**src/rtl/decode_if.sv**
```systemverilog
// decode_if: instruction, writeback and decoded-output signals of the decode stage.
interface decode_if;
    logic [31:0] instr;
    logic        in_valid;
    logic        wb_en;
    logic [4:0]  wb_addr;
    logic [31:0] wb_data;
    logic [4:0]  write_dest;
    logic [31:0] read_reg_1;
    logic [31:0] read_reg_2;
    logic [1:0]  alu_op;
    logic        out_valid;
    logic        illegal;
    modport master (
        output instr, in_valid, wb_en, wb_addr, wb_data,
        input  write_dest, read_reg_1, read_reg_2, alu_op, out_valid, illegal
    );
    modport slave (
        input  instr, in_valid, wb_en, wb_addr, wb_data,
        output write_dest, read_reg_1, read_reg_2, alu_op, out_valid, illegal
    );
endinterface

```
**src/rtl/decode.sv**
```systemverilog
// decode: one-cycle R-type decoder over a 32x32 register file.
// Define DECODE_WB_BYPASS_EN to forward a same-cycle writeback to the read ports.
module decode (
    input logic     clk,
    input logic     rst,
    decode_if.slave bus
);
    logic [31:0] r_rf [32];
    logic [4:0]  r_write_dest;
    logic [31:0] r_read_reg_1;
    logic [31:0] r_read_reg_2;
    logic [1:0]  r_alu_op;
    logic        r_out_valid;
    logic        r_illegal;
    logic [5:0]  w_op;
    logic [5:0]  w_funct;
    logic [4:0]  w_rs;
    logic [4:0]  w_rt;
    logic        w_legal;
    logic        w_wb;
    logic [1:0]  w_alu_op;
    logic [31:0] w_rf1;
    logic [31:0] w_rf2;
    logic [31:0] w_rd1;
    logic [31:0] w_rd2;
    assign w_op    = bus.instr[31:26];
    assign w_funct = bus.instr[5:0];
    assign w_rs    = bus.instr[25:21];
    assign w_rt    = bus.instr[20:16];
    assign w_legal = w_op == 6'd0 && (w_funct == 6'h20 || w_funct == 6'h22 ||
                                      w_funct == 6'h24 || w_funct == 6'h25);
    assign w_alu_op = !w_legal ? 2'b00 :
                      w_funct == 6'h22 ? 2'b01 :
                      w_funct == 6'h24 ? 2'b10 :
                      w_funct == 6'h25 ? 2'b11 : 2'b00;
    assign w_wb  = bus.wb_en && bus.wb_addr != 5'd0;
    // Register 0 is decoded as constant zero; its storage is never written.
    assign w_rf1 = w_rs == 5'd0 ? 32'd0 : r_rf[w_rs];
    assign w_rf2 = w_rt == 5'd0 ? 32'd0 : r_rf[w_rt];
`ifdef DECODE_WB_BYPASS_EN
    assign w_rd1 = w_wb && bus.wb_addr == w_rs ? bus.wb_data : w_rf1;
    assign w_rd2 = w_wb && bus.wb_addr == w_rt ? bus.wb_data : w_rf2;
`else
    assign w_rd1 = w_rf1;
    assign w_rd2 = w_rf2;
`endif
    always_ff @(posedge clk) begin
        if (rst) begin
            for (int i = 0; i < 32; i++) r_rf[i] <= '0;
            r_write_dest <= '0;
            r_read_reg_1 <= '0;
            r_read_reg_2 <= '0;
            r_alu_op     <= '0;
            r_out_valid  <= 1'b0;
            r_illegal    <= 1'b0;
        end else begin
            if (w_wb) r_rf[bus.wb_addr] <= bus.wb_data;
            r_out_valid <= bus.in_valid;
            if (bus.in_valid) begin
                r_write_dest <= w_legal ? bus.instr[15:11] : 5'd0;
                r_read_reg_1 <= w_rd1;
                r_read_reg_2 <= w_rd2;
                r_alu_op     <= w_alu_op;
                r_illegal    <= !w_legal;
            end
        end
    end
    assign bus.write_dest = r_write_dest;
    assign bus.read_reg_1 = r_read_reg_1;
    assign bus.read_reg_2 = r_read_reg_2;
    assign bus.alu_op     = r_alu_op;
    assign bus.out_valid  = r_out_valid;
    assign bus.illegal    = r_illegal;
endmodule

```
**src/flat_wrapper.sv**
```systemverilog
// flat-port wrapper written by rule: the top's interface ports become plain ports
module decode_flat 
  (clk, rst, bus_instr, bus_in_valid, bus_wb_en, bus_wb_addr, bus_wb_data, bus_write_dest, bus_read_reg_1, bus_read_reg_2, bus_alu_op, bus_out_valid, bus_illegal);
  decode_if bus_i ();
  input logic clk;
  input logic rst;
  input wire logic [$bits(bus_i.instr)-1:0] bus_instr;
  input wire logic [$bits(bus_i.in_valid)-1:0] bus_in_valid;
  input wire logic [$bits(bus_i.wb_en)-1:0] bus_wb_en;
  input wire logic [$bits(bus_i.wb_addr)-1:0] bus_wb_addr;
  input wire logic [$bits(bus_i.wb_data)-1:0] bus_wb_data;
  output wire logic [$bits(bus_i.write_dest)-1:0] bus_write_dest;
  output wire logic [$bits(bus_i.read_reg_1)-1:0] bus_read_reg_1;
  output wire logic [$bits(bus_i.read_reg_2)-1:0] bus_read_reg_2;
  output wire logic [$bits(bus_i.alu_op)-1:0] bus_alu_op;
  output wire logic [$bits(bus_i.out_valid)-1:0] bus_out_valid;
  output wire logic [$bits(bus_i.illegal)-1:0] bus_illegal;
  assign bus_i.instr = bus_instr;
  assign bus_i.in_valid = bus_in_valid;
  assign bus_i.wb_en = bus_wb_en;
  assign bus_i.wb_addr = bus_wb_addr;
  assign bus_i.wb_data = bus_wb_data;
  assign bus_write_dest = bus_i.write_dest;
  assign bus_read_reg_1 = bus_i.read_reg_1;
  assign bus_read_reg_2 = bus_i.read_reg_2;
  assign bus_alu_op = bus_i.alu_op;
  assign bus_out_valid = bus_i.out_valid;
  assign bus_illegal = bus_i.illegal;
  decode u_core (.clk(clk), .rst(rst), .bus(bus_i));
endmodule
```
**config.mk**
```make
export PLATFORM = asap7
export DESIGN_NAME = decode_flat
export DESIGN_NICKNAME = d
export VERILOG_FILES = /design/src/rtl/decode_if.sv /design/src/rtl/decode.sv /design/src/flat_wrapper.sv
export SDC_FILE = /design/constraint.sdc
export NUM_CORES = 2
export LEC_CHECK = 0
export ABC_AREA = 1
export CORE_MARGIN = 2
export CORE_UTILIZATION = 40
export CORNER = TC
export CTS_CLUSTER_SIZE = 28
export DETAILED_ROUTE_END_ITERATION = 10
export DONT_BUFFER_PORTS = 1
export PLACE_DENSITY_LB_ADDON = 0.1
export SYNTH_ARGS = -nofsm -noshare
export SYNTH_HDL_FRONTEND = slang
export SYNTH_SLANG_ARGS = --single-unit
export TNS_END_PERCENT = 1
```
**constraint.sdc**
```tcl
# times in ps, capacitances in fF
create_clock -name clk -period 430 [get_ports clk]
set_input_delay 43 -clock clk [delete_from_list [all_inputs] [get_ports clk]]
set_output_delay 43 -clock clk [all_outputs]
set_load 0.5 [all_outputs]
```
=== Word-level counts from Yosys, hierarchy flattened ===
Memories as Yosys holds them, arrays and structs flattened.
Cells that the tools add are included.

* Equal/unequal tests: 4
* Reductions and logical operators: 11
* Mux-type cells: 15

{| class="wikitable"
|+ Operators by type and width
! kind !! number
|-
| 2-to-1 mux 32 bit || 3
|-
| OR reduction 32 bit || 1
|-
| equality test 6 bit, second input constant || 4
|-
| zero test 5 bit || 2
|-
| 2-to-1 mux 5 bit || 2
|-
| 2-to-1 mux 2 bit || 4
|-
| zero test 6 bit || 1
|-
| 2-to-1 mux 1 bit || 6
|-
| nonzero test 5 bit || 1
|-
| logical OR 1 bit || 3
|-
| logical AND 1 bit || 2
|-
| zero test 1 bit || 1
|}

* Memory bits (writable): 1024
* Logic and storage cells: 37
* Memories: 1
* Bits in registers: 73
* Output and inout bits: 73

{| class="wikitable"
|+ Memories
! name !! words !! bits a word !! rd ports !! clocked after memory_dff !! write ports !! RTL line !! source
|-
| u_core.r_rf || 32 || 32 || 2 || 0 || 32 || decode.sv:8 || <nowiki>logic [31:0] r_rf [32];</nowiki>
|}

=== Logic depth before layout (Yosys ltp) ===
* Word-level depth: 7
* Gate-level depth with buffers: 11
* Depth with buffers taken out: 8

=== Worst setup path after synthesis ===
OpenSTA, ideal clock, no wires.

* Path kind: input -> register
* Start: in bus_instr[17]
* End: reg u_core.r_read_reg_2[30] (netlist: u_core.bus.read_reg_2[30])
* Setup slack: 185.3 ps
* Library setup time: 20.9 ps
* Stages: 11
* Arrival time: 223.8 ps
* Data required time: 409.1 ps
* Path through: BUFx4f > INVx3 > NAND2x2 > BUFx4f > BUFx6f > NOR2x1 > NOR2x1 > AOI21x1 > NAND2x1 > AOI21x1 > OAI21x1

* Longest elaborated chain between the ends: 2
* Elaborated cells on any way between the ends: 3

{| class="wikitable"
|+ RTL lines
! element !! RTL line !! source
|-
| from (decl) || flat_wrapper.sv:7 || <nowiki>input wire logic [$bits(bus_i.instr)-1:0] bus_instr;</nowiki>
|-
| memory (32 x 32 bit) / zero test 5 bit (equally long branches) || - ||
|-
| 2-to-1 mux 32 bit (*) || decode.sv:39 || <nowiki>assign w_rf2 = w_rt == 5'd0 ? 32'd0 : r_rf[w_rt];</nowiki>
|-
| to (signal assigned) || decode.sv:62 || <nowiki>r_read_reg_2 <= w_rd2;</nowiki>
|-
| to (decl) || decode.sv:11 || <nowiki>logic [31:0] r_read_reg_2;</nowiki>
|}

Every way passes the cells marked *; elsewhere a longest branch is shown, timed or not.
A chain may end at the register's enable or synchronous reset.

=== Worst setup path after layout ===
* Start: in bus_instr[22]
* End: reg u_core.r_read_reg_1[10] (netlist: u_core.bus.read_reg_1[10])

* Longest elaborated chain between the ends: 2
* Elaborated cells on any way between the ends: 3

{| class="wikitable"
|+ RTL lines
! element !! RTL line !! source
|-
| memory (32 x 32 bit) / zero test 5 bit (equally long branches) || - ||
|-
| 2-to-1 mux 32 bit (*) || decode.sv:38 || <nowiki>assign w_rf1 = w_rs == 5'd0 ? 32'd0 : r_rf[w_rs];</nowiki>
|-
| to (signal assigned) || decode.sv:61 || <nowiki>r_read_reg_1 <= w_rd1;</nowiki>
|-
| to (decl) || decode.sv:10 || <nowiki>logic [31:0] r_read_reg_1;</nowiki>
|}

Marks and branches as above.

==> metrics.txt <==
status=finished with violations; failing checks=max-slew violations, negative setup slack; RR Endpoint=u_core.bus.read_reg_1[10]; remaining global-route overflow=0; Slew Limit Fails=69; IO buf count=0; final setup fails=4; Leak=793 nW; DR iter-0 viols=823; power per cell area=7250 mW/mm^2; M3 wire length=16500 um; via count=72900; WL M2=13200 um; CTS tree=done; io pins=146; placed insts=7542; adder-cell share of the synthesized area=0; antenna-violating nets left=0; Num CTS Buffers=67; Worst R2R Setup Slack=191 ps; Clock Path Buffers=3; Simple-Gate Fraction of Synth Area=0.174; HPWL after detailed placement=19600 um; main combinational cell family by area after synthesis=compound AO/OA/AOI/OAI gates; initial core utilization=0.403; Yosys reg bits=1065; ys async rst share=0; Mapped Cells=7542; Final WS setup=-23.7 ps; XOR/XNOR share of the synthesized area=0; post-route minimum period=454 ps; most common cell after layout, fill and taps aside=INVx1; Post-Layout Cell Count=7820; final core occ=0.421; clock slew at reported path FFs=16 ps; Synth Flop Type=DFFHQNx1; largest net degree at the start of global routing=121; Die X=52.4 um; Seq/Total Area, Yosys=0.331; synth warn=1; Fmax=2.20 GHz; global-route wire length before repair=45700 um; hold crit path type=in2reg; die area=0.00275 mm^2; Max Used Layer=M7; WHS Endpoint=u_core.bus.read_reg_2[30]; root buf cell=BUFx16f; vias per cell=9.33; fin crit share=1.06; die outline height=52.4 um; startpoint types=primary input; unrepaired setup endpoints after global routing=no; Final Hold Fails=0; Crit Path Class=in2reg; syn_area_per_cell=0.124 um^2; drt drc=0; commonest non-fill, non-tap cells in the layout=INVx1 (1096), DFFHQNx1 (1065), AO22x1 (962); Mapped Nets=7615; Arrival @ worst endpoint=535 ps; Unique masters post-synth=34; post-DR wirelength/cell=4.36 um; synth-to-layout area growth=4.42%; Hold Slack=8.43 ps; DRT Wirelength=34100 um; compound-gate portion of the synthesized area=0.381; later-pin clock latency in the skew report=100 ps; proportion of layout cells with a drive suffix above 1=0.144; Hold Path Cell Cnt=6; maximum VDD drop=5.39 mV; diode count=0; vias in the first global route=60700; total core area=0.00232 mm^2; Max-slew headroom=-0.549; crit path max fanout=64; Crit path required time=511 ps; GRT Total Usage=0.144; Num Clock Sinks=1065; H-tree depth=3; max cap viols=0; Tot Pwr=7.10 mW; Clock Skews=9.85 ps; worst reg2reg path startpoint=u_core.r_rf[31][10]; num rows=178; reg2reg path depth=9; fin nets=7398; Cell Area, Synth=937 um^2; DP Worst Slack=27.3 ps; 1st-pass router iterations=5; RePlAce Congestion=0.582; M4 WL post-DR=3570 um; Critical Path End Type=flop; Worst Tran Pin Value=496 ps; hold_sp=bus_instr[18]
[area by class of cell]
class	instances	area (um^2)
sequential	1065	311
inverter	1108	49.3
tap	446	13.0
clock inverter	11	1.18
multi-input combinational	4656	521
clock buffer	107	36.1
timing repair buffer	427	47.7
fill	11700	1340
[how the worst max path moves through the flow]
| stage | cells after the start | from | end |
|---|---|---|---|
| CTS | 12 | bus_instr[23] | u_core.bus.read_reg_1[10] |
| global placement | 10 | bus_instr[21] | u_core.bus.read_reg_1[6] |
| global route | 13 | bus_instr[22] | u_core.bus.read_reg_1[10] |
| floorplan | 11 | bus_instr[17] | u_core.bus.read_reg_2[30] |
| finish | 13 | bus_instr[22] | u_core.bus.read_reg_1[10] |
| detailed placement | 6 | rst | u_core.r_rf[16][27] |
[Yosys cell counts (27+ instances only)]
master / n / area, um^2
NOR2x1: 576 / 50.4
DFFHQNx1: 1065 / 311
BUFx5: 27 / 3.15
AND2x2: 375 / 32.8
AO22x2: 30 / 4.37
OA21x2: 91 / 9.29
BUFx2: 508 / 37.0
NAND2x1: 674 / 59.0
AO21x1: 120 / 10.5
AO22x1: 962 / 126
OAI21x1: 875 / 102
OR3x1: 130 / 11.4
INVx1: 1100 / 48.1
AOI211x1: 276 / 48.3
AOI21x1: 453 / 52.8
BUFx3: 135 / 11.8
[through the flow]
stage               TNS (ps)  area [um^2]
finish                 -65.8          978
detailed placement         0          927
global placement           0          927
CTS                        0          976
floorplan                  0          937
global route               0          978
[power breakdown]
| group | leakage (nW) | internal (mW) | switching, mW |
|---|---|---|---|
| Combinational | 501 | 0.332 | 0.703 |
| Clock | 58.8 | 1.87 | 1.18 |
| Sequential | 234 | 2.99 | 0.0246 |
| Total | 793 | 5.19 | 1.91 |
[repair_timing]
item                                     CTS  global route
hold buffers                             152             2
hold endpoints to repair                1064             2
setup buffers                              0             0
endpoints found under the setup margin     0             0
[state kept, by name, summed over array words and instances (netlist names)]
name,count
u_core.bus.read_reg_1,32
u_core.bus.out_valid,1
u_core.bus.read_reg_2,32
u_core.r_rf,992
u_core.bus.write_dest,5
u_core.bus.illegal,1
u_core.bus.alu_op,2
[metal layers]
| layer | vias to the layer above | GRT usage |
|---|---|---|
| M1 | 24700 | - |
| M3 | 5041 | 0.295 |
| M7 | - | 0 |
| M5 | 6 | 0.0236 |
| M2 | 42700 | 0.341 |
| M6 | 2 | 0 |
| M4 | 439 | 0.0380 |
[cells by family (layout without fill, tap and decap cells)]
| family | after synthesis | count (layout) |
|---|---|---|
| flops | 1065 | 1065 |
| buf+inv | 1821 | 1653 |
| compound gates | 2833 | 2833 |
| simple gates | 1823 | 1823 |
[critical path, stage by stage]
cell	delay (ps)
BUFx24	25
BUFx24	53
NOR2x2	59
BUFx6f	37
BUFx6f	32
AND2x2	34
AOI211x1	12
OAI21x1	17
BUFx2	28
NOR2x1	10
BUFx2	21
OAI21x1	11
BUFx2	20
Note: power is estimated with default switching activity, not from simulation.
